[src/rtl/seg_pkg.sv]
// rtl/seg_pkg.sv - shared types, constants and glyph table for the display scanner
package seg_pkg;

  typedef enum logic [1:0] {GAP1, DIG1, GAP2, DIG2} scan_state_t;

  // All segments dark, active-high sense
  localparam logic [6:0] SEG_OFF = 7'h00;

  // Hex nibble to {g,f,e,d,c,b,a}, active-high
  function automatic logic [6:0] hex_to_seg(input logic [3:0] hex);
    logic [6:0] s;
    case (hex)
      4'h0: s = 7'b0111111;
      4'h1: s = 7'b0000110;
      4'h2: s = 7'b1011011;
      4'h3: s = 7'b1001111;
      4'h4: s = 7'b1100110;
      4'h5: s = 7'b1101101;
      4'h6: s = 7'b1111101;
      4'h7: s = 7'b0000111;
      4'h8: s = 7'b1111111;
      4'h9: s = 7'b1101111;
      4'hA: s = 7'b1110111;
      4'hB: s = 7'b1111100;
      4'hC: s = 7'b0111001;
      4'hD: s = 7'b1011110;
      4'hE: s = 7'b1111001;
      default: s = 7'b1110001;
    endcase
    return s;
  endfunction

endpackage

[src/rtl/pwm_gen.sv]
// rtl/pwm_gen.sv - free-running brightness PWM counter and compare
module pwm_gen #(
  parameter int PWM_W = 3
) (
  input  logic             clock,
  input  logic             n_reset,
  input  logic [PWM_W-1:0] brightness,
  output logic             pwm_on
);

  logic [PWM_W-1:0] pwm_cnt;

  // Counter wraps naturally; brightness is compared live so changes apply next cycle
  always_ff @(posedge clock or negedge n_reset) begin
    if (!n_reset) pwm_cnt <= '0;
    else          pwm_cnt <= pwm_cnt + PWM_W'(1);
  end

  assign pwm_on = (pwm_cnt <= brightness);

endmodule

[src/rtl/seg_scan.sv]
// rtl/seg_scan.sv - two-digit multiplexed seven-segment scanner with gaps, PWM and lead blanking
module seg_scan
  import seg_pkg::*;
#(
  parameter int CLK_DIV    = 1000,
  parameter int GAP_CYC    = 4,
  parameter int PWM_W      = 3,
  parameter int ACTIVE_LOW = 1
) (
  input  logic             clock,
  input  logic             n_reset,
  input  logic [3:0]       hex1,
  input  logic [3:0]       hex2,
  input  logic [PWM_W-1:0] brightness,
  input  logic             blank_lead,
  output logic [6:0]       seg,
  output logic [1:0]       digit_en
);

  localparam int MAX_LEN = (CLK_DIV > GAP_CYC) ? CLK_DIV : GAP_CYC;
  localparam int CW      = $clog2(MAX_LEN);
  localparam logic [CW-1:0] DIG_LAST = CW'(CLK_DIV - 1);
  localparam logic [CW-1:0] GAP_LAST = CW'(GAP_CYC - 1);
  // XOR masks applied at the output register to get the pin polarity
  localparam logic [6:0] SEG_POL = (ACTIVE_LOW != 0) ? 7'h7F : 7'h00;
  localparam logic [1:0] EN_POL  = (ACTIVE_LOW != 0) ? 2'b11 : 2'b00;

  scan_state_t   state;
  logic [CW-1:0] slot_cnt;
  logic [3:0]    snap1;
  logic [3:0]    snap2;
  logic          pwm_on;
  logic          slot_last;
  logic [6:0]    seg_nxt;
  logic [1:0]    en_nxt;

  pwm_gen #(.PWM_W(PWM_W)) u_pwm (
    .clock      (clock),
    .n_reset    (n_reset),
    .brightness (brightness),
    .pwm_on     (pwm_on)
  );

  // Slot end detection and active-high output values for the current state
  always_comb begin
    slot_last = 1'b0;
    seg_nxt   = SEG_OFF;
    en_nxt    = 2'b00;
    case (state)
      DIG1: begin
        slot_last = (slot_cnt == DIG_LAST);
        seg_nxt   = hex_to_seg(snap1);
        if (pwm_on && !(blank_lead && (snap1 == 4'h0))) en_nxt = 2'b10;
      end
      DIG2: begin
        slot_last = (slot_cnt == DIG_LAST);
        seg_nxt   = hex_to_seg(snap2);
        if (pwm_on) en_nxt = 2'b01;
      end
      default: slot_last = (slot_cnt == GAP_LAST);
    endcase
  end

  // Scan FSM, slot counter and polarity-adjusted output registers
  always_ff @(posedge clock or negedge n_reset) begin
    if (!n_reset) begin
      state    <= GAP1;
      slot_cnt <= '0;
      seg      <= SEG_OFF ^ SEG_POL;
      digit_en <= 2'b00 ^ EN_POL;
    end else begin
      seg      <= seg_nxt ^ SEG_POL;
      digit_en <= en_nxt ^ EN_POL;
      if (slot_last) begin
        slot_cnt <= '0;
        case (state)
          GAP1:    state <= DIG1;
          DIG1:    state <= GAP2;
          GAP2:    state <= DIG2;
          default: state <= GAP1;
        endcase
      end else begin
        slot_cnt <= slot_cnt + CW'(1);
      end
    end
  end

  // Nibbles are captured throughout GAP1 and frozen for the rest of the frame
  always_ff @(posedge clock or negedge n_reset) begin
    if (!n_reset) begin
      snap1 <= 4'h0;
      snap2 <= 4'h0;
    end else if (state == GAP1) begin
      snap1 <= hex1;
      snap2 <= hex2;
    end
  end

endmodule

[config.mk]
export PLATFORM = asap7
export DESIGN_NAME = seg_scan
export DESIGN_NICKNAME = d
export VERILOG_FILES = /design/src/rtl/seg_pkg.sv /design/src/rtl/pwm_gen.sv /design/src/rtl/seg_scan.sv
export SDC_FILE = /design/constraint.sdc
export NUM_CORES = 1
export LEC_CHECK = 0
export ABC_AREA = 1
export BUFFER_PORTS_ARGS = -buffer_cell BUFx3_ASAP7_75t_R
export CAP_MARGIN = 20
export CORE_UTILIZATION = 40
export CORNER = WC
export CTS_CLUSTER_DIAMETER = 40
export DETAILED_ROUTE_END_ITERATION = 7
export SLEW_MARGIN = 20
export SYNTH_ARGS = -nofsm -noshare
export SYNTH_HDL_FRONTEND = slang
export SYNTH_SLANG_ARGS = --single-unit
[constraint.sdc]
# times in ps, capacitances in fF
create_clock -name clock -period 595 [get_ports clock]
set_input_delay 0 -clock clock [delete_from_list [all_inputs] [get_ports clock]]
set_output_delay 0 -clock clock [all_outputs]
set_load 5 [all_outputs]
==> qor.yml <==
layout:
  mostFrequentLayoutCell: "BUFx2"
  final_cell_count_no_fill: 379
  num_antenna_cells: 0
  drive_gt1_share_pct: 36.4
  mostFrequentLayoutCells: "BUFx2 (33), DFFASRHQNx1 (32), TIEHIx1 (32)"
  nets: 327
  syn_to_final_growth_pct: 21.8
yosys:
  synth_top_flop_cell: "DFFASRHQNx1"
  ys_ff_latch: 32
  yosys.area_share.simple_pct: 26.9
  synth_area_leaders: "DFFASRHQNx1 (37%), AO21x1 (5.9%), NOR2x1 (5.9%)"
  ys_seq_area_share_pct: 37.5
  synth_largest_area_cell: "DFFASRHQNx1"
  synth_comb_area_leader: "simple AND/OR/NAND/NOR gates"
  avgSynthCellArea_um2: 0.140
  synth_compound_area_share_pct: 20.3
  synth_top_area_share_pct: 37.5
  synthArstFlopShare_pct: 100
  ys_types: 34
  synth_warnings: 1
  synth-adder-area-share_pct: 0
  syn_inst: 231
  synth-xor-area-share_pct: 6.44
  syn_area_um2: 32.4
power:
  powerDensity_mw_per_mm2: 2270
  p_leak_uw: 0.417
  p_clk_share_pct: 32.8
  power_frac_comb_pct: 22.4
  peakVddDrop_v: 0.000666
  sequentialPowerShare_pct: 44.8
  power.switching_uw: 28.3
  swShare_pct: 31.6
  p_int_uw: 60.9
routing:
  drt_first_iter_violations: 18
  route.m4.wl_um: 33
  via_per_inst: 5.49
  ant_nets: 0
  wirelength_um: 523
  drt-m2-wl_um: 198
  wl_per_cell_um: 1.38
  wl_m3_um: 274
  first_pass_iters: 3
  drc: 0
  vias: 2080
grt:
  grt_util_m2_pct: 12.1
  top_usage_layer: "M2"
  grtUsageTotal_pct: 5.61
  grt_util_m3_pct: 11.6
  grt-ovfl-total: 0
  grt_pass1_wl_um: 887
  grt_max_degree: 33
  grt_use_m4_pct: 1.75
  grt_pass1_vias: 2003
floorplanning:
  die_w_um: 11.0
  die_h_um: 11.0
  rows: 33
  start_util_pct: 40.5
  io-pin-count: 23
  die_area_um2: 121
  core_um2: 79.9
place:
  io_buffers: 22
  dp_hpwl_um: 401
  placed_cells_incl_taps: 341
  gp_congestion: 0.540
timing:
  tightestPinTransition_ps: 137
  fmax_ghz: 2.52
  finalHoldViolations: 0
  fin_skew_ps: 8.82
  rsz0062_at_grt: "false"
  period_share_pct: 66.8
  setup_viol: 0
  hold_slack_ps: 5.68
  setup_tns_ps: 0
  min_period_ps: 398
  finalMaxSlewViolations: 0
  slew_headroom_pct: 57.2
clocking:
  cts_buffers: 5
  htree_num_levels: 2
  holdBufCountCts: 25
  cts_tree: "built"
  clkSlewWorstSetupHoldPaths_ps: 48
  cts_setup_buffers: 0
  insertion_delay_ps: 75
  clockBufferDepth: 2
  cts-resized-gates: 0
  cts_sinks: 32
  clockRootBuffer: "BUFx2"
critical_path:
  cp_max_fo: 8
  path_class: "reg -> reg"
  r2r_end: "digit_en[1]"
  endpoint: "digit_en[1]"
  reg2reg_slack_ps: 197
  reg2reg_from: "state[0]"
  cp-end-kind: "flop"
  critPathArrivalTime_ps: 447
  reg2reg_depth: 6
  startpoint_type: "flop"
  worstSetupStartpoint: "state[0]"
  crit_required_ps: 644
run:
  maxCapViolations: 0
worst_hold_path:
  hold_path.class: "in -> async"
status:
  outcome: "finished clean"
-- stage by stage --
stage	cell area, µm²	setup slack (ps)	utilization (%)	power [µW]
after floorplan	33.7	263	-	54.1
after global placement	36.3	180	45.4	58.7
after detailed placement	36.3	177	45.4	58.7
after CTS	38.7	152	48.5	90.1
after global routing	39.4	184	49.4	92.9
final	39.4	197	49.4	89.6
-- logic make-up after synthesis --
group,Yosys count
other cells,1
buf+inv,39
xor+xnor,13
flops,32
simple gates,86
compound gates,60
-- power by group through the flow --
| stage | Sequential, µW | Combinational [µW] | Clock [µW] |
|---|---|---|---|
| 2_1_floorplan | 40.0 | 14.1 | 0 |
| 3_3_place_gp | 41.3 | 17.4 | 0 |
| 3_5_place_dp | 41.3 | 17.4 | 0 |
| 4_1_cts | 40.2 | 19.5 | 30.4 |
| 5_1_grt | 40.3 | 21.2 | 31.5 |
| 6_report | 40.1 | 20.1 | 29.4 |
-- routing by layer --
layer | up-vias | part of all wire, %
M6 | 0 | 0
M7 | - | 0
M4 | 16 | 6.3
M3 | 73 | 52
M2 | 1118 | 38
M1 | 873 | -
M5 | 0 | 3.1
-- synth_stat cells (3+ instances only) --
cell,number
AOI21x1,15
INVx2,5
AO21x1,22
NAND2x2,4
AND3x1,11
INVx1,23
OA21x2,7
NAND3x1,4
XOR2x2,8
DFFASRHQNx1,32
NOR2x1,22
OR3x1,4
AND2x2,9
NAND2x1,20
OA22x2,3
BUFx3,3
OAI21x1,7
NOR2x2,8
XNOR2x2,5
-- worst min-delay path by stage --
stage / depth (start not counted) / endpoint / slack [ps] / from
floorplan: 0 / digit_en[0] / -43 / n_reset
detailed placement: 1 / u_pwm.pwm_cnt[2] / 34 / n_reset
global route: 5 / u_pwm.pwm_cnt[1] / 3 / n_reset
CTS: 3 / u_pwm.pwm_cnt[2] / 5 / n_reset
global placement: 1 / u_pwm.pwm_cnt[1] / 34 / n_reset
finish: 5 / u_pwm.pwm_cnt[1] / 6 / n_reset
-- final cells by class --
class / count / area, µm²
Fill cell: 428 / 40.4
Multi-Input combinational cell: 159 / 17.4
Sequential cell: 32 / 12.1
Timing Repair Buffer: 53 / 4.45
Tap cell: 66 / 1.92
Inverter: 30 / 1.50
Tie cell: 32 / 1.40
Clock buffer: 7 / 0.642
-- critical path, cell delays in order, from the launching register on --
cell	delay, ps
DFFASRHQNx1	131
BUFx4f	56
INVx6	19
NAND2x1	63
NOR2x1	45
NAND2x1	27
BUFx2	29
-- sequential cells by signal (all words and copies together) (netlist names) --
signal	count
u_pwm.pwm_cnt	3
snap2	4
snap1	4
slot_cnt	10
digit_en	2
state	2
seg	7
Power figures use the tool's default switching activity.
